The PDK used here is ASAP7 with modified .lib files: the timing, capacitance and power values were changed, while the .lef, .gds and wire RC files are unchanged. All results below are for the modified .lib, and differ from what the original PDK gives.

`src/rtl/coeff_token_ctrl_pkg.sv`:
```
// Shared types and constants for the coeff_token controller: FSM states,
// table selects, nC thresholds and the special code/ROM word values.
package coeff_token_ctrl_pkg;

  typedef enum logic [1:0] {
    IDLE   = 2'd0,
    CALC   = 2'd1,
    LOOKUP = 2'd2,
    OUT    = 2'd3
  } state_e;

  localparam logic [1:0] ROM_SEL_NC01 = 2'd0;
  localparam logic [1:0] ROM_SEL_NC23 = 2'd1;
  localparam logic [1:0] ROM_SEL_NC47 = 2'd2;
  localparam logic [1:0] ROM_SEL_CDC  = 2'd3;

  localparam logic [4:0] NC_THR_2 = 5'd2;
  localparam logic [4:0] NC_THR_4 = 5'd4;
  localparam logic [4:0] NC_THR_8 = 5'd8;

  localparam logic [5:0] FLC_ZERO_TOKEN = 6'b000011;
  localparam logic [7:0] INVALID_ENTRY  = 8'h00;

  // Chroma DC always uses its own table regardless of the neighbour nC.
  function automatic logic [1:0] selectTable(input logic [4:0] nc, input logic cdc);
    if (cdc)                 return ROM_SEL_CDC;
    else if (nc < NC_THR_2)  return ROM_SEL_NC01;
    else if (nc < NC_THR_4)  return ROM_SEL_NC23;
    else                     return ROM_SEL_NC47;
  endfunction

endpackage

```
`src/rtl/coeff_token_ctrl_nc_calc.sv`:
```
// Derives the nC context from neighbour TotalCoeff counts and availability.
module nc_calc (
  input  logic       avail_a_i,
  input  logic       avail_b_i,
  input  logic [4:0] n_a_i,
  input  logic [4:0] n_b_i,
  output logic [4:0] nc_o
);

  logic [5:0] sum;

  // Rounded average uses a 6-bit sum so 31+31+1 cannot overflow.
  always_comb begin
    sum  = {1'b0, n_a_i} + {1'b0, n_b_i} + 6'd1;
    nc_o = 5'd0;
    if (avail_a_i && avail_b_i) nc_o = sum[5:1];
    else if (avail_a_i)         nc_o = n_a_i;
    else if (avail_b_i)         nc_o = n_b_i;
  end

endmodule

```
`src/rtl/coeff_token_ctrl.sv`:
```
// coeff_token controller: registers a block request, selects the VLC table or
// the fixed-length path, captures the external ROM word and hands the token on.
module coeff_token_ctrl
  import coeff_token_ctrl_pkg::*;
#(
  parameter int aWIDTH  = 7,
  parameter int vcWIDTH = 8
) (
  input  logic               clk,
  input  logic               rst_n,
  input  logic               in_valid,
  output logic               in_ready,
  input  logic [4:0]         total_coeff,
  input  logic [1:0]         trailing_ones,
  input  logic [4:0]         n_a,
  input  logic [4:0]         n_b,
  input  logic               avail_a,
  input  logic               avail_b,
  input  logic               chroma_dc,
  output logic [1:0]         rom_sel,
  output logic [aWIDTH-1:0]  rom_addr,
  input  logic [vcWIDTH-1:0] rom_data,
  output logic               out_valid,
  input  logic               out_ready,
  output logic [15:0]        out_code,
  output logic [4:0]         out_len,
  output logic               err
);

  state_e              state_q;
  logic [4:0]          tc_q;
  logic [1:0]          t1_q;
  logic [4:0]          na_q;
  logic [4:0]          nb_q;
  logic                avail_a_q;
  logic                avail_b_q;
  logic                cdc_q;
  logic [1:0]          rom_sel_q;
  logic [aWIDTH-1:0]   rom_addr_q;
  logic [15:0]         out_code_q;
  logic [4:0]          out_len_q;
  logic                err_q;

  logic [4:0]          nc;
  logic                illegal_d;
  logic                use_flc_d;
  logic [5:0]          flc_code_d;
  logic [1:0]          rom_sel_d;
  logic [aWIDTH-1:0]   rom_addr_d;
  logic                rom_invalid_d;
  logic [4:0]          rom_len_d;

  nc_calc u_nc_calc (
    .avail_a_i (avail_a_q),
    .avail_b_i (avail_b_q),
    .n_a_i     (na_q),
    .n_b_i     (nb_q),
    .nc_o      (nc)
  );

  always_comb begin
    illegal_d  = ({3'b000, t1_q} > tc_q) || (tc_q > 5'd16) || (cdc_q && (tc_q > 5'd4));
    use_flc_d  = !cdc_q && (nc >= NC_THR_8);
    flc_code_d = (tc_q == 5'd0) ? FLC_ZERO_TOKEN : {tc_q[3:0] - 4'd1, t1_q};
    rom_sel_d  = selectTable(nc, cdc_q);
    rom_addr_d = aWIDTH'({t1_q, tc_q});
    rom_len_d  = {1'b0, rom_data[vcWIDTH-1 -: 4]} + 5'd1;
    // An all-zero word is a real entry only for nC 0..1 with no coefficients.
    rom_invalid_d = (rom_data == vcWIDTH'(INVALID_ENTRY)) &&
                    !((rom_sel_q == ROM_SEL_NC01) && (tc_q == 5'd0) && (t1_q == 2'd0));
  end

  always_ff @(posedge clk or negedge rst_n) begin
    if (!rst_n) begin
      state_q    <= IDLE;
      tc_q       <= '0;
      t1_q       <= '0;
      na_q       <= '0;
      nb_q       <= '0;
      avail_a_q  <= 1'b0;
      avail_b_q  <= 1'b0;
      cdc_q      <= 1'b0;
      rom_sel_q  <= '0;
      rom_addr_q <= '0;
      out_code_q <= '0;
      out_len_q  <= '0;
      err_q      <= 1'b0;
    end else begin
      err_q <= 1'b0;
      case (state_q)
        IDLE: begin
          if (in_valid) begin
            tc_q      <= total_coeff;
            t1_q      <= trailing_ones;
            na_q      <= n_a;
            nb_q      <= n_b;
            avail_a_q <= avail_a;
            avail_b_q <= avail_b;
            cdc_q     <= chroma_dc;
            state_q   <= CALC;
          end
        end
        CALC: begin
          if (illegal_d) begin
            err_q   <= 1'b1;
            state_q <= IDLE;
          end else if (use_flc_d) begin
            out_code_q <= {10'd0, flc_code_d};
            out_len_q  <= 5'd6;
            state_q    <= OUT;
          end else begin
            rom_sel_q  <= rom_sel_d;
            rom_addr_q <= rom_addr_d;
            state_q    <= LOOKUP;
          end
        end
        LOOKUP: begin
          if (rom_invalid_d) begin
            err_q   <= 1'b1;
            state_q <= IDLE;
          end else if (rom_data == vcWIDTH'(INVALID_ENTRY)) begin
            out_code_q <= 16'd1;
            out_len_q  <= 5'd1;
            state_q    <= OUT;
          end else begin
            out_code_q <= {12'd0, rom_data[3:0]};
            out_len_q  <= rom_len_d;
            state_q    <= OUT;
          end
        end
        OUT: begin
          if (out_ready) state_q <= IDLE;
        end
        default: state_q <= IDLE;
      endcase
    end
  end

  assign in_ready  = (state_q == IDLE);
  assign out_valid = (state_q == OUT);
  assign rom_sel   = rom_sel_q;
  assign rom_addr  = rom_addr_q;
  assign out_code  = out_code_q;
  assign out_len   = out_len_q;
  assign err       = err_q;

endmodule

```
`config.mk`:
```
export PLATFORM = asap7
export DESIGN_NAME = coeff_token_ctrl
export DESIGN_NICKNAME = d
export VERILOG_FILES = /design/src/rtl/coeff_token_ctrl_pkg.sv /design/src/rtl/coeff_token_ctrl_nc_calc.sv /design/src/rtl/coeff_token_ctrl.sv
export SDC_FILE = /design/constraint.sdc
export NUM_CORES = 1
export LEC_CHECK = 0
export BC_NLDM_LIB_FILES = /design/modified/asap7sc7p5t_AO_RVT_FF_nldm_211120.lib /design/modified/asap7sc7p5t_INVBUF_RVT_FF_nldm_220122.lib /design/modified/asap7sc7p5t_OA_RVT_FF_nldm_211120.lib /design/modified/asap7sc7p5t_SIMPLE_RVT_FF_nldm_211120.lib /design/modified/asap7sc7p5t_SEQ_RVT_FF_nldm_220123.lib
export BUFFER_PORTS_ARGS = -buffer_cell BUFx2_ASAP7_75t_R
export CAP_MARGIN = 15
export CORE_MARGIN = 2.5
export CORE_UTILIZATION = 30
export CORNER = BC
export DETAILED_ROUTE_END_ITERATION = 10
export SKIP_LAST_GASP = 1
export SYNTH_ARGS = -nofsm -noshare
export SYNTH_HDL_FRONTEND = slang
export SYNTH_SLANG_ARGS = --single-unit
```
`constraint.sdc`:
```
# times in ps, capacitances in fF
create_clock -name clk -period 315 [get_ports clk]
set_input_delay 31.5 -clock clk [delete_from_list [all_inputs] [get_ports clk]]
set_output_delay 31.5 -clock clk [all_outputs]
set_load 0.5 [all_outputs]
```
`asap7_excerpts/config.mk`:
```
# From asap7/config.mk (excerpt)
# The design's config.mk overrides what is set with ?=.
export DONT_USE_CELLS          = *x1p*_ASAP7* *xp*_ASAP7*
export DONT_USE_CELLS          += SDF* ICG*
export IO_PLACER_H             ?= M4
export IO_PLACER_V             ?= M5
export PLACE_DENSITY ?= 0.60
export MIN_ROUTING_LAYER       ?= M2
export MIN_CLK_ROUTING_LAYER   ?= M4
export MAX_ROUTING_LAYER       ?= M7
```
`asap7_excerpts/tech.lef`:
```
# From asap7/lef/asap7_tech_1x_201209.lef (excerpt)
LAYER M1
  TYPE ROUTING ;
  DIRECTION VERTICAL ;
  PITCH 0.036 ;
  WIDTH 0.018 ;
END M1
LAYER M2
  TYPE ROUTING ;
  DIRECTION HORIZONTAL ;
  WIDTH 0.018 ;
  PITCH 0.045 0.036 ;
END M2
LAYER M3
  TYPE ROUTING ;
  DIRECTION VERTICAL ;
  PITCH 0.036 ;
  WIDTH 0.018 ;
END M3
LAYER M4
  TYPE ROUTING ;
  DIRECTION HORIZONTAL ;
  PITCH 0.048 ;
  WIDTH 0.024 ;
END M4
LAYER M5
  TYPE ROUTING ;
  DIRECTION VERTICAL ;
  PITCH 0.048 ;
  WIDTH 0.024 ;
END M5
LAYER M6
  TYPE ROUTING ;
  DIRECTION HORIZONTAL ;
  PITCH 0.064 ;
  WIDTH 0.032 ;
END M6
LAYER M7
  TYPE ROUTING ;
  DIRECTION VERTICAL ;
  PITCH 0.064 ;
  WIDTH 0.032 ;
  TYPE ROUTING ;
  DIRECTION VERTICAL ;
END M7
# From asap7/lef/asap7sc7p5t_28_R_1x_220121a.lef (excerpt)
SITE asap7sc7p5t
  CLASS CORE ;
  SIZE 0.054 BY 0.270 ;
END asap7sc7p5t
```
`asap7_excerpts/setRC.tcl`:
```
# From asap7/setRC.tcl (excerpt)
# Resistance in kohm and capacitance in fF, per um of wire. Final timing uses extracted values instead.
set_layer_rc -layer M2 -resistance 4.62311E-02 -capacitance 1.84542E-01
set_layer_rc -layer M3 -resistance 3.63251E-02 -capacitance 1.53955E-01
set_layer_rc -layer M4 -resistance 2.03083E-02 -capacitance 1.89434E-01
set_layer_rc -layer M5 -resistance 1.93005E-02 -capacitance 1.71593E-01
set_layer_rc -layer M6 -resistance 1.18619E-02 -capacitance 1.76146E-01
set_layer_rc -layer M7 -resistance 1.25311E-02 -capacitance 1.47030E-01
set_wire_rc -signal -resistance 3.23151E-02 -capacitance 1.73323E-01
set_wire_rc -clock -resistance 5.13971E-02 -capacitance 1.44549E-01
```
`asap7_excerpts/modified/cells.lib`:
```
/* modified .lib (not the original values) */
/* An excerpt, not the whole library; the values are the modified ones that the flow read. Cells:
   for some kinds of gate, the type with the most instances after synthesis of the first run. Some
   cells of the worst setup path after layout of the first run are included. Delay tables are given
   for some arcs of that path, cut to the rows and columns near its slews and loads. Where several
   tables fit an arc's edges, the slowest sets its delay; tables that set no delay on this path are
   left out. Further tables are examples, with their first few index points only. All files have the
   units and conditions of the first. Other cells, attributes and tables are omitted. */
/* /design/modified/asap7sc7p5t_AO_RVT_FF_nldm_211120.lib (modified) */
library (asap7sc7p5t_AO_RVT_FF_nldm_211120) {
  delay_model : table_lookup;
  capacitive_load_unit (1,ff);
  leakage_power_unit : "1pW";
  time_unit : "1ps";
  voltage_unit : "1V";
  nom_voltage : 0.77;
  lu_table_template (delay_template_7x7_x1) {
    variable_1 : input_net_transition;
    variable_2 : total_output_net_capacitance;
  }
  power_lut_template (power_template_7x7_x1) {
    variable_1 : input_transition_time;
    variable_2 : total_output_net_capacitance;
  }
  cell (AO21x1_ASAP7_75t_R) {
    area : 0.08748;
    leakage_power () {
      value : 90.2166;
    }
    pin (Y) {
      direction : output;
      function : "(A1 * A2) + (B)";
      internal_power () {
        related_pin : "B";
        when : "(!A1 * !A2)";
        rise_power (power_template_7x7_x1) {
          index_1 ("5, 10");
          index_2 ("0.72, 1.44");
          values ( \
            "0.0784747, 0.0821665", \
            "0.0747067, 0.0777445" \
          );
        }
      }
    }
    pin (A1) {
      direction : input;
      capacitance : 0.74401;
      rise_capacitance : 0.74401;
      fall_capacitance : 0.733916;
    }
    pin (A2) {
      direction : input;
      capacitance : 0.761008;
      rise_capacitance : 0.761008;
      fall_capacitance : 0.760801;
    }
    pin (B) {
      direction : input;
      capacitance : 0.761356;
      rise_capacitance : 0.752182;
      fall_capacitance : 0.761356;
    }
  }
  cell (AOI211x1_ASAP7_75t_R) {
    area : 0.17496;
    pin (Y) {
      direction : output;
      function : "(!A1 * !B * !C) + (!A2 * !B * !C)";
      timing () {
        related_pin : "A1";
        timing_sense : negative_unate;
        timing_type : combinational;
        cell_rise (delay_template_7x7_x1) {
          index_1 ("10, 20");
          index_2 ("0.72, 1.44, 2.88");
          values ( \
            "9.92998, 12.5043, 17.5876", \
            "11.372, 14.1346, 19.2975" \
          );
        }
      }
    }
    pin (A1) {
      direction : input;
      capacitance : 1.09892;
      rise_capacitance : 1.08852;
      fall_capacitance : 1.09892;
    }
    pin (A2) {
      direction : input;
      capacitance : 1.1964;
      rise_capacitance : 1.17742;
      fall_capacitance : 1.1964;
    }
    pin (B) {
      direction : input;
      capacitance : 1.17009;
      rise_capacitance : 1.15051;
      fall_capacitance : 1.17009;
    }
    pin (C) {
      direction : input;
      capacitance : 1.27162;
      rise_capacitance : 1.27162;
      fall_capacitance : 1.26964;
    }
  }
}
/* /design/modified/asap7sc7p5t_INVBUF_RVT_FF_nldm_220122.lib (modified) */
library (asap7sc7p5t_INVBUF_RVT_FF_nldm_211120) {
  lu_table_template (delay_template_7x7_x1) {
    variable_1 : input_net_transition;
    variable_2 : total_output_net_capacitance;
  }
  cell (BUFx2_ASAP7_75t_R) {
    area : 0.0729;
    leakage_power () {
      value : 105.244;
    }
    pin (Y) {
      direction : output;
      function : "A";
    }
    pin (A) {
      direction : input;
      capacitance : 0.617435;
      rise_capacitance : 0.617435;
      fall_capacitance : 0.617075;
    }
  }
  cell (BUFx3_ASAP7_75t_R) {
    area : 0.08748;
    pin (Y) {
      direction : output;
      function : "A";
      timing () {
        related_pin : "A";
        timing_sense : positive_unate;
        timing_type : combinational;
        cell_fall (delay_template_7x7_x1) {
          index_1 ("40, 80, 160");
          index_2 ("1.44, 2.88, 5.76");
          values ( \
            "35.833, 38.7331, 43.4678", \
            "46.6227, 49.7635, 54.7677", \
            "61.3965, 64.8715, 70.385" \
          );
        }
      }
    }
    pin (A) {
      direction : input;
      capacitance : 0.742059;
      rise_capacitance : 0.741902;
      fall_capacitance : 0.742059;
    }
  }
  cell (INVx1_ASAP7_75t_R) {
    area : 0.04374;
    leakage_power () {
      value : 34.5732;
    }
    pin (Y) {
      direction : output;
      function : "!A";
      timing () {
        related_pin : "A";
        timing_sense : negative_unate;
        timing_type : combinational;
        cell_rise (delay_template_7x7_x1) {
          index_1 ("5, 10");
          index_2 ("0.72, 1.44");
          values ( \
            "7.51617, 10.3741", \
            "9.65508, 12.8077" \
          );
        }
      }
    }
    pin (A) {
      direction : input;
      capacitance : 0.786273;
      rise_capacitance : 0.78623;
      fall_capacitance : 0.786273;
    }
  }
}
/* /design/modified/asap7sc7p5t_OA_RVT_FF_nldm_211120.lib (modified) */
library (asap7sc7p5t_OA_RVT_FF_nldm_211120) {
  lu_table_template (delay_template_7x7_x1) {
    variable_1 : input_net_transition;
    variable_2 : total_output_net_capacitance;
  }
  cell (OA211x2_ASAP7_75t_R) {
    area : 0.11664;
    pin (Y) {
      direction : output;
      function : "(A1 * B * C) + (A2 * B * C)";
      timing () {
        related_pin : "C";
        timing_sense : positive_unate;
        timing_type : combinational;
        when : "(A1 * A2 * B)";
        cell_fall (delay_template_7x7_x1) {
          index_1 ("5, 10, 20");
          index_2 ("5.76, 11.52");
          values ( \
            "45.7545, 55.9625", \
            "47.8045, 57.9941", \
            "52.1215, 62.3589" \
          );
        }
      }
    }
    pin (A1) {
      direction : input;
      capacitance : 0.481638;
      rise_capacitance : 0.477609;
      fall_capacitance : 0.481638;
    }
    pin (A2) {
      direction : input;
      capacitance : 0.507673;
      rise_capacitance : 0.50736;
      fall_capacitance : 0.507673;
    }
    pin (B) {
      direction : input;
      capacitance : 0.388945;
      rise_capacitance : 0.388945;
      fall_capacitance : 0.382959;
    }
    pin (C) {
      direction : input;
      capacitance : 0.398062;
      rise_capacitance : 0.398062;
      fall_capacitance : 0.390836;
    }
  }
  cell (OA21x2_ASAP7_75t_R) {
    area : 0.10206;
    leakage_power () {
      value : 99.4501;
    }
    pin (Y) {
      direction : output;
      function : "(A1 * B) + (A2 * B)";
    }
    pin (A1) {
      direction : input;
      capacitance : 0.550338;
      rise_capacitance : 0.543007;
      fall_capacitance : 0.550338;
    }
    pin (A2) {
      direction : input;
      capacitance : 0.577156;
      rise_capacitance : 0.577156;
      fall_capacitance : 0.577095;
    }
    pin (B) {
      direction : input;
      capacitance : 0.566326;
      rise_capacitance : 0.566326;
      fall_capacitance : 0.560034;
    }
  }
}
/* /design/modified/asap7sc7p5t_SIMPLE_RVT_FF_nldm_211120.lib (modified) */
library (asap7sc7p5t_SIMPLE_RVT_FF_nldm_250407) {
  lu_table_template (delay_template_7x7) {
    variable_1 : input_net_transition;
    variable_2 : total_output_net_capacitance;
  }
  power_lut_template (power_template_7x7) {
    variable_1 : input_transition_time;
    variable_2 : total_output_net_capacitance;
  }
  cell (AND3x1_ASAP7_75t_R) {
    area : 0.08748;
    cell_leakage_power : 85.7615;
    leakage_power () {
      value : 85.7615;
    }
    pin (Y) {
      direction : output;
      function : "(A * B * C)";
    }
    pin (A) {
      direction : input;
      capacitance : 0.561857;
      rise_capacitance : 0.561083;
      fall_capacitance : 0.561857;
    }
    pin (B) {
      direction : input;
      capacitance : 0.526704;
      rise_capacitance : 0.526704;
      fall_capacitance : 0.517097;
    }
    pin (C) {
      direction : input;
      capacitance : 0.555059;
      rise_capacitance : 0.555059;
      fall_capacitance : 0.544791;
    }
  }
  cell (AND4x1_ASAP7_75t_R) {
    area : 0.10206;
    pin (Y) {
      direction : output;
      function : "(A * B * C * D)";
      timing () {
        related_pin : "D";
        timing_sense : positive_unate;
        timing_type : combinational;
        cell_fall (delay_template_7x7) {
          index_1 ("40, 80");
          index_2 ("1.44, 2.88");
          values ( \
            "39.3023, 45.5313", \
            "49.5676, 55.9276" \
          );
        }
      }
    }
    pin (A) {
      direction : input;
      capacitance : 0.565527;
      rise_capacitance : 0.564494;
      fall_capacitance : 0.565527;
    }
    pin (B) {
      direction : input;
      capacitance : 0.527919;
      rise_capacitance : 0.527919;
      fall_capacitance : 0.518852;
    }
    pin (C) {
      direction : input;
      capacitance : 0.526415;
      rise_capacitance : 0.526415;
      fall_capacitance : 0.516544;
    }
    pin (D) {
      direction : input;
      capacitance : 0.541848;
      rise_capacitance : 0.541848;
      fall_capacitance : 0.531349;
    }
  }
  cell (NAND2x1_ASAP7_75t_R) {
    area : 0.08748;
    cell_leakage_power : 59.1485;
    leakage_power () {
      value : 59.1485;
    }
    pin (Y) {
      direction : output;
      function : "(!A) + (!B)";
      timing () {
        related_pin : "A";
        timing_sense : negative_unate;
        timing_type : combinational;
        cell_rise (delay_template_7x7) {
          index_1 ("5, 10, 20");
          index_2 ("0.72, 1.44, 2.88");
          values ( \
            "7.75494, 9.7572, 13.6493", \
            "9.39398, 11.4082, 15.3268", \
            "12.2943, 14.6909, 18.764" \
          );
        }
      }
    }
    pin (A) {
      direction : input;
      capacitance : 1.30557;
      rise_capacitance : 1.30557;
      fall_capacitance : 1.26483;
    }
    pin (B) {
      direction : input;
      capacitance : 1.30747;
      rise_capacitance : 1.30552;
      fall_capacitance : 1.30747;
    }
  }
  cell (NOR2x1_ASAP7_75t_R) {
    area : 0.08748;
    cell_leakage_power : 30.7348;
    leakage_power () {
      value : 30.7348;
    }
    pin (Y) {
      direction : output;
      function : "(!A * !B)";
      timing () {
        related_pin : "A";
        timing_sense : negative_unate;
        timing_type : combinational;
        cell_rise (delay_template_7x7) {
          index_1 ("5, 10, 20");
          index_2 ("0.72, 1.44");
          values ( \
            "9.88478, 12.6369", \
            "11.6603, 14.5002", \
            "13.9477, 17.3337" \
          );
        }
      }
      internal_power () {
        related_pin : "B";
        rise_power (power_template_7x7) {
          index_1 ("5, 10, 20");
          index_2 ("0.72, 1.44, 2.88");
          values ( \
            "0.378805, 0.387559, 0.3946", \
            "0.369072, 0.376332, 0.385899", \
            "0.367352, 0.371036, 0.377137" \
          );
        }
      }
    }
    pin (A) {
      direction : input;
      capacitance : 0.958707;
      rise_capacitance : 0.92642;
      fall_capacitance : 0.958707;
    }
    pin (B) {
      direction : input;
      capacitance : 0.971687;
      rise_capacitance : 0.971687;
      fall_capacitance : 0.969962;
    }
  }
  cell (OR3x1_ASAP7_75t_R) {
    area : 0.08748;
    cell_leakage_power : 61.8857;
    leakage_power () {
      value : 61.8857;
    }
    pin (Y) {
      direction : output;
      function : "(A) + (B) + (C)";
      timing () {
        related_pin : "A";
        timing_sense : positive_unate;
        timing_type : combinational;
        cell_rise (delay_template_7x7) {
          index_1 ("5, 10");
          index_2 ("0.72, 1.44");
          values ( \
            "11.9826, 14.4793", \
            "13.6706, 16.1705" \
          );
        }
      }
    }
    pin (A) {
      direction : input;
      capacitance : 0.549104;
      rise_capacitance : 0.549104;
      fall_capacitance : 0.548072;
    }
    pin (B) {
      direction : input;
      capacitance : 0.515077;
      rise_capacitance : 0.505226;
      fall_capacitance : 0.515077;
    }
    pin (C) {
      direction : input;
      capacitance : 0.542865;
      rise_capacitance : 0.531857;
      fall_capacitance : 0.542865;
    }
  }
  cell (TIEHIx1_ASAP7_75t_R) {
    area : 0.04374;
    cell_leakage_power : 1.17619;
    leakage_power () {
      value : 1.17619;
    }
    pin (H) {
      direction : output;
      function : "1";
    }
  }
  cell (XNOR2x2_ASAP7_75t_R) {
    area : 0.16038;
    cell_leakage_power : 108.055;
    leakage_power () {
      value : 108.055;
    }
    pin (Y) {
      direction : output;
      function : "(A * B) + (!A * !B)";
      timing () {
        related_pin : "A";
        timing_sense : non_unate;
        timing_type : combinational;
        cell_rise (delay_template_7x7) {
          index_1 ("5, 10");
          index_2 ("1.44, 2.88, 5.76");
          values ( \
            "23.4309, 25.9931, 30.5931", \
            "24.7365, 27.3048, 31.9001" \
          );
        }
      }
    }
    pin (A) {
      direction : input;
      capacitance : 0.887437;
      rise_capacitance : 0.882181;
      fall_capacitance : 0.887437;
    }
    pin (B) {
      direction : input;
      capacitance : 0.831759;
      rise_capacitance : 0.831759;
      fall_capacitance : 0.752938;
    }
  }
}
/* /design/modified/asap7sc7p5t_SEQ_RVT_FF_nldm_220123.lib (modified) */
library (asap7sc7p5t_SEQ_RVT_FF_nldm_220123) {
  lu_table_template (delay_template_7x7) {
    variable_1 : input_net_transition;
    variable_2 : total_output_net_capacitance;
  }
  power_lut_template (passive_power_template_7x1) {
    variable_1 : input_transition_time;
  }
  cell (DFFASRHQNx1_ASAP7_75t_R) {
    area : 0.37908;
    leakage_power () {
      value : 129.656;
    }
    pin (QN) {
      direction : output;
      function : "IQN";
      timing () {
        related_pin : "CLK";
        timing_sense : non_unate;
        timing_type : rising_edge;
        cell_fall (delay_template_7x7) {
          index_1 ("20, 40");
          index_2 ("2.88, 5.76");
          values ( \
            "75.1157, 89.2731", \
            "81.1979, 95.3668" \
          );
        }
      }
    }
    pin (CLK) {
      direction : input;
      capacitance : 0.402522;
      rise_capacitance : 0.402522;
      fall_capacitance : 0.402366;
      internal_power () {
        when : "(!D * !RESETN * !SETN * !QN)";
        rise_power (passive_power_template_7x1) {
          index_1 ("5, 10");
          values ( \
            "0.257565, 0.253838" \
          );
        }
      }
    }
    pin (D) {
      direction : input;
      capacitance : 0.498743;
      rise_capacitance : 0.498743;
      fall_capacitance : 0.496409;
    }
    pin (RESETN) {
      direction : input;
      capacitance : 0.642327;
      rise_capacitance : 0.642327;
      fall_capacitance : 0.640242;
    }
    pin (SETN) {
      direction : input;
      capacitance : 0.931568;
      rise_capacitance : 0.929688;
      fall_capacitance : 0.931568;
    }
    ff (IQN,IQNN) {
      clear : "!SETN";
      clocked_on : "CLK";
      next_state : "!D";
      preset : "!RESETN";
    }
  }
}
```
# results with the modified .lib
Word level (Yosys, flattened, before mapping)
Index checks and enable logic that the tools add are counted.
{"block": "totals", "register_bits": 53, "elab_cells": 79}
{"block": "classes", "n_addsub": 4, "n_lt_le_gt_ge": 6, "eq_ne": 8, "n_mux": 26, "bitwise": 2, "n_reduce_logical": 20}
{"cell": "$mux W16", "n": 3}
{"cell": "$mux W5", "n": 7}
{"cell": "$pmux W16 S2", "n": 1}
{"cell": "$mux W2", "n": 7}
{"cell": "$pmux W5 S2", "n": 1}
{"cell": "$logic_not A8 Y1", "n": 1}
{"cell": "$ne A2 B2 Y1 const B", "n": 4}
{"cell": "$pmux W2 S4", "n": 1}
{"cell": "$add A5 B5 Y6", "n": 1}
{"cell": "$add A6 B1 Y6 const B", "n": 1}
{"cell": "$logic_and A1 B1 Y1", "n": 6}
{"cell": "$logic_not A2 Y1", "n": 3}
{"cell": "$mux W6", "n": 1}
{"cell": "$add A4 B1 Y5 const B", "n": 1}
{"cell": "$ge A5 B4 Y1 const B", "n": 1}
{"cell": "$gt A2 B5 Y1", "n": 1}
{"cell": "$gt A5 B3 Y1 const B", "n": 1}
{"cell": "$gt A5 B5 Y1 const B", "n": 1}
{"cell": "$logic_not A5 Y1", "n": 1}
{"cell": "$lt A5 B2 Y1 const B", "n": 1}
{"cell": "$lt A5 B3 Y1 const B", "n": 1}
{"cell": "$eq A2 B2 Y1 const B", "n": 2}
{"cell": "$mux W4", "n": 1}
{"cell": "$reduce_and A2 Y1", "n": 2}
{"cell": "other kinds (11)", "n": 16}

Depth between registers and ports, before layout
Gate-level depths: netlist of the first run.
{"block": "depth", "word_depth": 8, "ltp_mapped": 7, "ltp_nobuf": 5}

Hierarchy
A second synthesis of the first run with hierarchy kept.
{"block": "unflattened", "hier_cells": 290, "area_unflattened_um2": 39.658}
{"mod": "coeff_token_ctrl", "n_inst": 1, "cells_per_inst": 245, "area_each_um2": 34.773, "seq_area_each_um2": 16.300}
{"mod": "nc_calc", "n_inst": 1, "cells_per_inst": 45, "area_each_um2": 4.884, "seq_area_each_um2": 0.000}

Worst setup path before layout of the first run
OpenSTA, ideal clock, no wires.
{"block": "synth_timing", "path_type": "reg2reg", "from": "register tc_q[3]", "to": "register rom_sel_q[1], in the netlist rom_sel[1]", "setup_time_ps": 21.8, "t_arrival_ps": 289.4, "slack_ps": 3.8, "stages_incl_launch_ff": 7, "n_path_buf": 1, "synth_period_minus_slack_ps": 311.2, "cell_sequence": "DFFASRHQNx1 > AND4x1 > OA221x2 > OA211x2 > BUFx6f > NAND2x2 > OA21x2"}
{"block": "synth_between", "elab_chain_cells": 5}
{"item": "start: declaration", "line": "coeff_token_ctrl.sv:31", "rtl": "logic [4:0] tc_q;"}
{"item": "start signal: assignment", "line": "coeff_token_ctrl.sv:93", "rtl": "tc_q <= total_coeff;"}
{"item": "$gt A2 B5 Y1 (tied with other cells)", "line": "coeff_token_ctrl.sv:62", "rtl": "illegal_d = ({3'b000, t1_q} > tc_q) || (tc_q > 5'd16) || (cdc_q && (tc_q > 5'd4));"}
{"item": "$logic_or A1 B1 Y1 or $logic_and A1 B1 Y1 (tied branches)", "line": "coeff_token_ctrl.sv:62"}
{"item": "$logic_or A1 B1 Y1 (*)", "line": "coeff_token_ctrl.sv:62"}
{"item": "$not A1 Y1 (no source line) (*)"}
{"item": "$reduce_and A3 Y1 (no source line) (*)"}
{"item": "end signal: assignment", "line": "coeff_token_ctrl.sv:112", "rtl": "rom_sel_q <= rom_sel_d;"}
{"item": "end: declaration", "line": "coeff_token_ctrl.sv:38", "rtl": "logic [1:0] rom_sel_q;"}
Mark *: on every way between the ends. The rest lies on a longest branch, timed or not.
A chain may end at the register's enable or synchronous reset.

Worst setup path after layout of the first run
{"block": "layout_timing", "from": "register tc_q[3]", "to": "register out_code_q[2], in the netlist out_code[2]"}
{"block": "layout_between", "elab_chain_cells": 7}
{"item": "parallel branches: the longest is 7 deep, another holds $gt A2 B5 Y1"}
{"item": "end signal: assignment", "line": "coeff_token_ctrl.sv:108", "rtl": "out_code_q <= {10'd0, flc_code_d};"}
{"item": "end signal: assignment", "line": "coeff_token_ctrl.sv:126", "rtl": "out_code_q <= {12'd0, rom_data[3:0]};"}
{"item": "end: declaration", "line": "coeff_token_ctrl.sv:40", "rtl": "logic [15:0] out_code_q;"}
Parallel ways; which one is timed is not known. The select of a mux whose other input is x is not followed.

Cells and area after synthesis of the first run, for the excerpt's cell types
{"cell": "DFFASRHQNx1", "n": 43, "total_area_um2": 16.300}
{"cell": "AO21x1", "n": 30, "total_area_um2": 2.624}
{"cell": "INVx1", "n": 30, "total_area_um2": 1.312}
{"cell": "NOR2x1", "n": 24, "total_area_um2": 2.100}
{"cell": "BUFx2", "n": 15, "total_area_um2": 1.094}
{"cell": "AND3x1", "n": 10, "total_area_um2": 0.875}
{"cell": "AOI211x1", "n": 9, "total_area_um2": 1.575}
{"cell": "OA21x2", "n": 9, "total_area_um2": 0.919}
{"cell": "OR3x1", "n": 7, "total_area_um2": 0.612}
{"cell": "AND4x1", "n": 4, "total_area_um2": 0.408}
{"cell": "XNOR2x2", "n": 3, "total_area_um2": 0.481}
{"cell": "NAND2x1", "n": 3, "total_area_um2": 0.262}
{"cell": "OA211x2", "n": 1, "total_area_um2": 0.117}
{"cell": "BUFx3", "n": 1, "total_area_um2": 0.087}
{"cell": "TIEHIx1", "n": 1, "total_area_um2": 0.044}
{"cell": "other types (22)", "n": 62, "total_area_um2": 7.596}
{"cell": "all cells", "n": 252, "total_area_um2": 36.406}

Worst setup path after layout of the first run, arc by arc
With extracted wires. A load is pins plus wire; the timer also models wire resistance, so a delay can differ from the table's value at that load.
{"block": "layout_launch", "path_type": "reg2reg", "launch_clk_at_ps": 72.4}
{"cell": "DFFASRHQNx1", "pins": "CLK->QN", "edges": "rise->fall", "input_wire_delay_ps": 0.0, "input_slew_ps": 29.5, "fanout": 5, "output_load_fF": 3.81, "arc_delay_ps": 82.5, "out_arrival_ps": 155.0}
{"cell": "AND4x1", "pins": "D->Y", "edges": "fall->fall", "input_wire_delay_ps": 0.2, "input_slew_ps": 47.5, "fanout": 2, "output_load_fF": 1.70, "arc_delay_ps": 42.3, "out_arrival_ps": 197.5}
{"cell": "OA221x2", "pins": "A2->Y", "edges": "fall->fall", "input_wire_delay_ps": 0.1, "input_slew_ps": 20.2, "fanout": 3, "output_load_fF": 2.54, "arc_delay_ps": 43.5, "out_arrival_ps": 241.1}
{"cell": "OA211x2", "pins": "C->Y", "edges": "fall->fall", "input_wire_delay_ps": 0.2, "input_slew_ps": 17.1, "fanout": 8, "output_load_fF": 10.41, "arc_delay_ps": 58.6, "out_arrival_ps": 299.9}
{"cell": "BUFx3", "pins": "A->Y", "edges": "fall->fall", "input_wire_delay_ps": 0.7, "input_slew_ps": 46.2, "fanout": 2, "output_load_fF": 1.95, "arc_delay_ps": 38.5, "out_arrival_ps": 339.0}
{"cell": "AOI211x1", "pins": "A1->Y", "edges": "fall->rise", "input_wire_delay_ps": 0.2, "input_slew_ps": 13.6, "fanout": 1, "output_load_fF": 0.97, "arc_delay_ps": 11.3, "out_arrival_ps": 350.6}
{"cell": "AO21x1", "pins": "B->Y", "edges": "rise->rise", "input_wire_delay_ps": 0.1, "input_slew_ps": 19.6, "fanout": 1, "output_load_fF": 0.87, "arc_delay_ps": 13.3, "out_arrival_ps": 364.0}
{"block": "layout_path_end", "t_arrival_ps": 364.1, "required_time_ps": 369.3, "slack_ps": 5.2}

# results with the modified .lib
==> flow_metrics.env, run 1 <==
export IMPL_routed_wl_m3_um=426
export IMPL_topRoutingLayerUsed="M5"
export IMPL_overflow=0
export IMPL_grt_pass1_vias=2752
export IMPL_post_route_period_util=0.984
export IMPL_grt_max_degree=44
export IMPL_rows=40
export IMPL_synth_seq_cells=43
export IMPL_slew_headroom=0.361
export IMPL_path_max_fanout=8
export IMPL_clockBufferDepth=2
export IMPL_gp_congestion=0.526
export IMPL_via_count=2828
export IMPL_synth_most_common_cell="DFFASRHQNx1"
export IMPL_synth_commonest_cells="43 x DFFASRHQNx1, 30 x AO21x1, 30 x INVx1"
export IMPL_portBuffers=54
export IMPL_n_antenna_cell=0
export IMPL_p_per_area_nw_per_um2=23100
export IMPL_netlist_instances=252
export IMPL_syn_avg_cell_area_um2=0.144
export IMPL_drt_iter0_drc=69
export IMPL_grt_pass1_wl_um=1390
export IMPL_cts_tree="done"
export IMPL_period_minus_slack_ps=310
export IMPL_cts_buffers=5
export IMPL_cp_arrival_ps=364
export IMPL_ys_flop_type="DFFASRHQNx1"
export IMPL_ys_top_cells_by_area="DFFASRHQNx1 45%, AO21x1 7.2%, NOR2x1 5.8%, AOI211x1 4.3%, AOI21x1 3.8%"
export IMPL_place_hpwl_um=665
export IMPL_wl_m2_um=335
export IMPL_fin_worst_skew_ps=5.16
export IMPL_cap_viol_max_count=0
export IMPL_rrSetupSlack_ps=5
export IMPL_pre_cts_ws_ps=-5.01
export IMPL_die_y_um=16.0
export IMPL_dieArea_um2=257
export IMPL_total_power_w=0.00116
export IMPL_wl_m4_um=65
export IMPL_htree_levels=2
export IMPL_synth_top_area_frac=0.448
export IMPL_worst_pin_slew_ps=204
export IMPL_setup_viol=0
export IMPL_min_path_type="input port to asynchronous set/reset pin"
export IMPL_clock_sinks=43
export IMPL_ys_warn_count=1
export IMPL_critPathLaunchType="flop"
export IMPL_drive_gt1_frac=0.412
export IMPL_rsz0062_at_grt="yes"
export IMPL_fin_ws_ps=5.18
export IMPL_syn_to_final_growth_pct=37.8
export IMPL_root_buffer="BUFx4"
export IMPL_yosysSeqAreaShare=0.448
export IMPL_fill_cells=632
export IMPL_antenna_left=0
export IMPL_wl_per_cell_um=1.74
export IMPL_die_w_um=16.0
export IMPL_synth_area_leader_cell="DFFASRHQNx1"
export IMPL_ioPinCount=65
export IMPL_outcome="finished, final reports clean"
export IMPL_fp_coreArea_um2=118
export IMPL_finalHoldViolations=0
export IMPL_slew_viol_final=0
export IMPL_route_detailed_drc=0
export IMPL_ir_drop_mv=5.95
export IMPL_async_flop_share=1.00
export IMPL_synth_cell_types=37
export IMPL_first_pass_iters=4
export IMPL_track_usage=0.0405
export IMPL_end_kind="flop"
export IMPL_synth_area_um2=36.4
export IMPL_wirelength_um=871
export IMPL_nets=451
export IMPL_fmax_mhz=3230
export IMPL_worst_setup_path_type="flop to flop"
export IMPL_leakagePower_nw=23.5
export IMPL_routed_via_density=5.66
export IMPL_worst_endpoint_required_ps=369
export IMPL_insertion_delay_ps=73
export IMPL_initial_core_util=0.308
export IMPL_path_clk_slew_ps=30
==> metal layers <==
metal,up-vias,GRT usage
M7,-,0
M6,0,0
M5,0,0.0137
M4,39,0.0171
M3,131,0.0828
M2,1517,0.0827
M1,1141,-
==> layout make-up <==
type / instances / area, um2 / share of cell area
tap: 80 / 2.33 / 0.0465
timing repair buffer: 130 / 10.0 / 0.200
tie: 53 / 2.32 / 0.0462
clock buffer: 6 / 0.948 / 0.0189
clock inverter: 2 / 0.102 / 0.00203
inverter: 30 / 1.31 / 0.0261
multi-input combinational: 156 / 16.8 / 0.335
sequential: 43 / 16.3 / 0.325
==> per-stage QoR <==
stage | cell area [um2] | utilization | hold slack, ps | cells | setup TNS (ps)
floorplan | 38.6 | - | 6.65 | 303 | 0
global placement | 44.6 | 0.376 | 48.7 | 432 | 0
detailed placement | 44.6 | 0.376 | 48.8 | 432 | -9.07
CTS | 49.7 | 0.420 | 1.16 | 495 | 0
global route | 50.2 | 0.424 | 4.91 | 500 | -2.74
finish | 50.2 | 0.424 | 3.33 | 500 | 0
==> cell usage in the layout (no fill, tap or decap), types with 3 or more instances in the layout <==
cell	n
AOI211x1	9
BUFx2	107
OR2x2	6
AO21x1	29
BUFx6f	4
OR3x1	7
XNOR2x2	3
AO22x1	4
NAND2x1	3
DFFASRHQNx1	43
OAI21x1	3
INVx1	31
AND4x1	4
AND2x2	4
AOI21x1	12
AO32x1	4
AOI22x1	3
OA21x2	9
AND3x1	9
TIEHIx1	43
AND5x1	4
BUFx3	19
NOR2x1	24
OR4x1	3
AO21x2	3
TIELOx1	10
BUFx4	5
==> final timing paths <==
path,to,cells past startpoint,start
worst max-delay path,out_code[2],6,tc_q[3]
worst min-delay path,nb_q[4],2,rst_n
worst max register to register,out_code[2],6,tc_q[3]
worst min register to register,rom_addr[1],1,rom_addr[1]
max in group asynchronous,out_code[1],2,rst_n
min in group clk,out_code[1],4,rom_data[1]
==> power by group <==
part | switching [W] | internal, W
combinational | 0.000391 | 0.000288
sequential | 0.0000939 | 0.000270
clock | 0.0000628 | 0.0000517
total | 0.000547 | 0.000610
==> critical path: stages (launching register included) <==
cell	delay [ps]
DFFASRHQNx1	83
AND4x1	42
OA221x2	44
OA211x2	59
BUFx3	38
AOI211x1	11
AO21x1	13
==> flip-flops by register name, summed over array words and instances (netlist names), 5 cells and up <==
name	count
na_q	5
nb_q	5
out_code	6
out_len	5
rom_addr	7
tc_q	5
==> cells by family after synthesis <==
kind of cell / share of synthesized area
xor gates and xnor gates: 0.0220
other: 0.00240
and+or+nand+nor: 0.179
DFF: 0.448
AOI/OAI and AO/OA: 0.258
buffers and inverters: 0.0917
==> what timing repair did <==
item | CTS | global route
resized for setup | 0 | 3
gates cloned | 1 | 0
setup buffers | 2 | 4
pin swaps | 1 | 1
hold buffers | 52 | 1
endpoints found under the hold margin | 72 | 1
setup endpoints to repair | 3 | 7
No activity file was read; power rests on OpenSTA's default activity.
==> inputs of run 2 (changes only) <==
--- a/config.mk
+++ b/config.mk
@@ -9,10 +9,13 @@
 export BUFFER_PORTS_ARGS = -buffer_cell BUFx2_ASAP7_75t_R
 export CAP_MARGIN = 15
 export CORE_MARGIN = 2.5
-export CORE_UTILIZATION = 30
+export CORE_UTILIZATION = 50
 export CORNER = BC
 export DETAILED_ROUTE_END_ITERATION = 10
+export PLACE_DENSITY = 0.78
 export SKIP_LAST_GASP = 1
 export SYNTH_ARGS = -nofsm -noshare
 export SYNTH_HDL_FRONTEND = slang
+export SYNTH_HIERARCHICAL = 1
+export SYNTH_MINIMUM_KEEP_SIZE = 0
 export SYNTH_SLANG_ARGS = --single-unit
# results with the modified .lib
==> run 2 against run 1 <==
  * The flow now finishes with violations (negative setup slack)
  * Sequential power fell by 1%
  * Clock power fell by 4%
  * First-iteration DRC count rose by 36%
  * Power rose by 15%
  * Wire length rose by 5.3%
  * Maximum frequency fell by 19%
  * Setup slack got worse by 72 ps
  * Design area rose by 7.4%
  * Largest cell class unchanged
==> flow_metrics.env, run 2 <==
export IMPL_finalHoldViolations=0
export IMPL_startpoint="nb_q[0]"
export IMPL_syn_to_final_growth_pct=36.9
export IMPL_rrSetupSlack_ps=-67
export IMPL_end_kind="flop"
export IMPL_drt_iter0_drc=94
export IMPL_gp_congestion=0.542
export IMPL_rsz0062_at_grt="yes"
export IMPL_rows=32
export IMPL_synth_area_um2=39.4
export IMPL_p_per_area_nw_per_um2=24800
export IMPL_syn_avg_cell_area_um2=0.137
export IMPL_pre_cts_ws_ps=-64.5
export IMPL_ys_warn_count=33
export IMPL_nets=502
export IMPL_ir_drop_mv=6.30
export IMPL_leakagePower_nw=27.1
export IMPL_utilization=0.709
export IMPL_antenna_left=0
export IMPL_routed_via_density=5.97
export IMPL_fin_worst_skew_ps=5.85
export IMPL_grt_pass1_vias=2963
export IMPL_route_detailed_drc=0
export IMPL_worst_endpoint_required_ps=369
export IMPL_p_clk_frac=0.082
export IMPL_worst_pin_slew_ps=192
export IMPL_reg2reg_from="nb_q[0]"
export IMPL_overflow=0
export IMPL_largest_reg_flops=7
export IMPL_root_buffer="BUFx2"
export IMPL_post_route_period_util=1.21
export IMPL_portBuffers=54
export IMPL_cp_arrival_ps=436
export IMPL_min_path_type="input port to flop"
export IMPL_insertion_delay_ps=70
export IMPL_grt_pass1_wl_um=1450
export IMPL_grt_max_degree=44
export IMPL_fmax_mhz=2620
export IMPL_drive_gt1_frac=0.455
export IMPL_slew_headroom=0.400
export IMPL_holdWs_ps=5.49
export IMPL_htree_levels=2
export IMPL_path_clk_slew_ps=46
export IMPL_fin_ws_ps=-67.0
export IMPL_netlist_instances=287
export IMPL_place_hpwl_um=667
export IMPL_critPathLaunchType="flop"
export IMPL_track_usage=0.0559
export IMPL_slew_viol_final=0
export IMPL_dieArea_um2=192
export IMPL_fp_coreArea_um2=76.0
export IMPL_wl_per_cell_um=1.72
export IMPL_first_pass_iters=4
export IMPL_most_common_layout_cells="112 x BUFx2, 47 x INVx1, 43 x DFFASRHQNx1, 43 x TIEHIx1, 36 x BUFx3"
export IMPL_clockBufferDepth=2
export IMPL_via_count=3187
export IMPL_cts_buffers=5
export IMPL_pwr_share_seq=0.270
export IMPL_p_switching_w=0.000621
export IMPL_setup_tns_final_ps=-1202
export IMPL_die_w_um=13.9
export IMPL_final_common_cell="BUFx2"
export IMPL_wirelength_um=917
export IMPL_internal_power_w=0.000714
export IMPL_period_minus_slack_ps=382
export IMPL_path_max_fanout=5
export IMPL_setup_viol=21
export IMPL_ioPinCount=65
export IMPL_pwr_share_comb=0.648
export IMPL_cts_tree="done"
export IMPL_postPlaceCellArea_um2=48.7
export IMPL_p_sw_frac=0.465
export IMPL_clock_sinks=43
export IMPL_outcome="finished, violations left"
export IMPL_finalInstanceArea_um2=53.9
export IMPL_initial_core_util=0.518
export IMPL_worst_setup_path_type="flop to flop"
export IMPL_hold_path_startpoint="out_ready"
export IMPL_n_antenna_cell=0
export IMPL_violations="negative setup slack"
export IMPL_die_y_um=13.9
export IMPL_cap_viol_max_count=0
[run 2: what timing repair did]
| item | in CTS | in global routing |
|---|---|---|
| gates cloned | 2 | 1 |
| hold buffers | 53 | 0 |
| pin swaps | 11 | 4 |
| setup endpoints to repair | 21 | 21 |
| resized for setup | 1 | 1 |
| setup buffers | 1 | 0 |
| hold endpoints to repair | 74 | 0 |
[run 2: metrics by stage]
stage | cells | power [W]
2_1_floorplan | 338 | 0.00101
3_3_place_gp | 469 | 0.00118
3_5_place_dp | 469 | 0.00120
4_1_cts | 533 | 0.00133
5_1_grt | 534 | 0.00140
6_report | 534 | 0.00133
[run 2: final timing paths]
kind	endpoint	depth (start not counted)
worst min-delay path	state_q[1]	4
worst min register to register	out_len[1]	1
max in group asynchronous	rom_sel[0]	2
worst max register to register	out_code[5]	12
worst max-delay path	out_code[5]	12
min in group asynchronous	out_len[2]	2
[run 2: per-layer routing]
metal,global-route usage,wire (um)
M3,0.113,452
M6,0,0
M4,0.0260,81
M5,0.0151,34
M2,0.117,348
M7,0,0
[run 2: power by group through the flow]
stage	clock, W	sequential, W	combinational (W)
global placement	0	0.000363	0.000821
floorplan	0	0.000341	0.000667
detailed placement	0	0.000365	0.000832
CTS	0.000112	0.000360	0.000860
global route	0.000118	0.000368	0.000911
finish	0.000110	0.000360	0.000865
[run 2: final cells by class]
cell class                      count  area (um2)
Clock inverter                      2       0.146
Timing Repair Buffer              147        11.5
Fill cell                         394        22.1
Inverter                           48        2.11
Sequential cell                    43        16.3
Clock buffer                        6       0.802
Tap cell                           64        1.87
Tie cell                           53        2.32
Multi-Input combinational cell    171        18.8
[run 2: critical path, cell delays in order, from the launching register on]
cell	delay, ps
DFFASRHQNx1	73
INVx1	16
OR2x2	27
FAx1	20
INVx1	15
AO221x1	22
XOR2x2	27
AO21x2	15
OA21x2	21
AND3x1	34
OA211x2	40
AND4x1	42
AO21x1	13
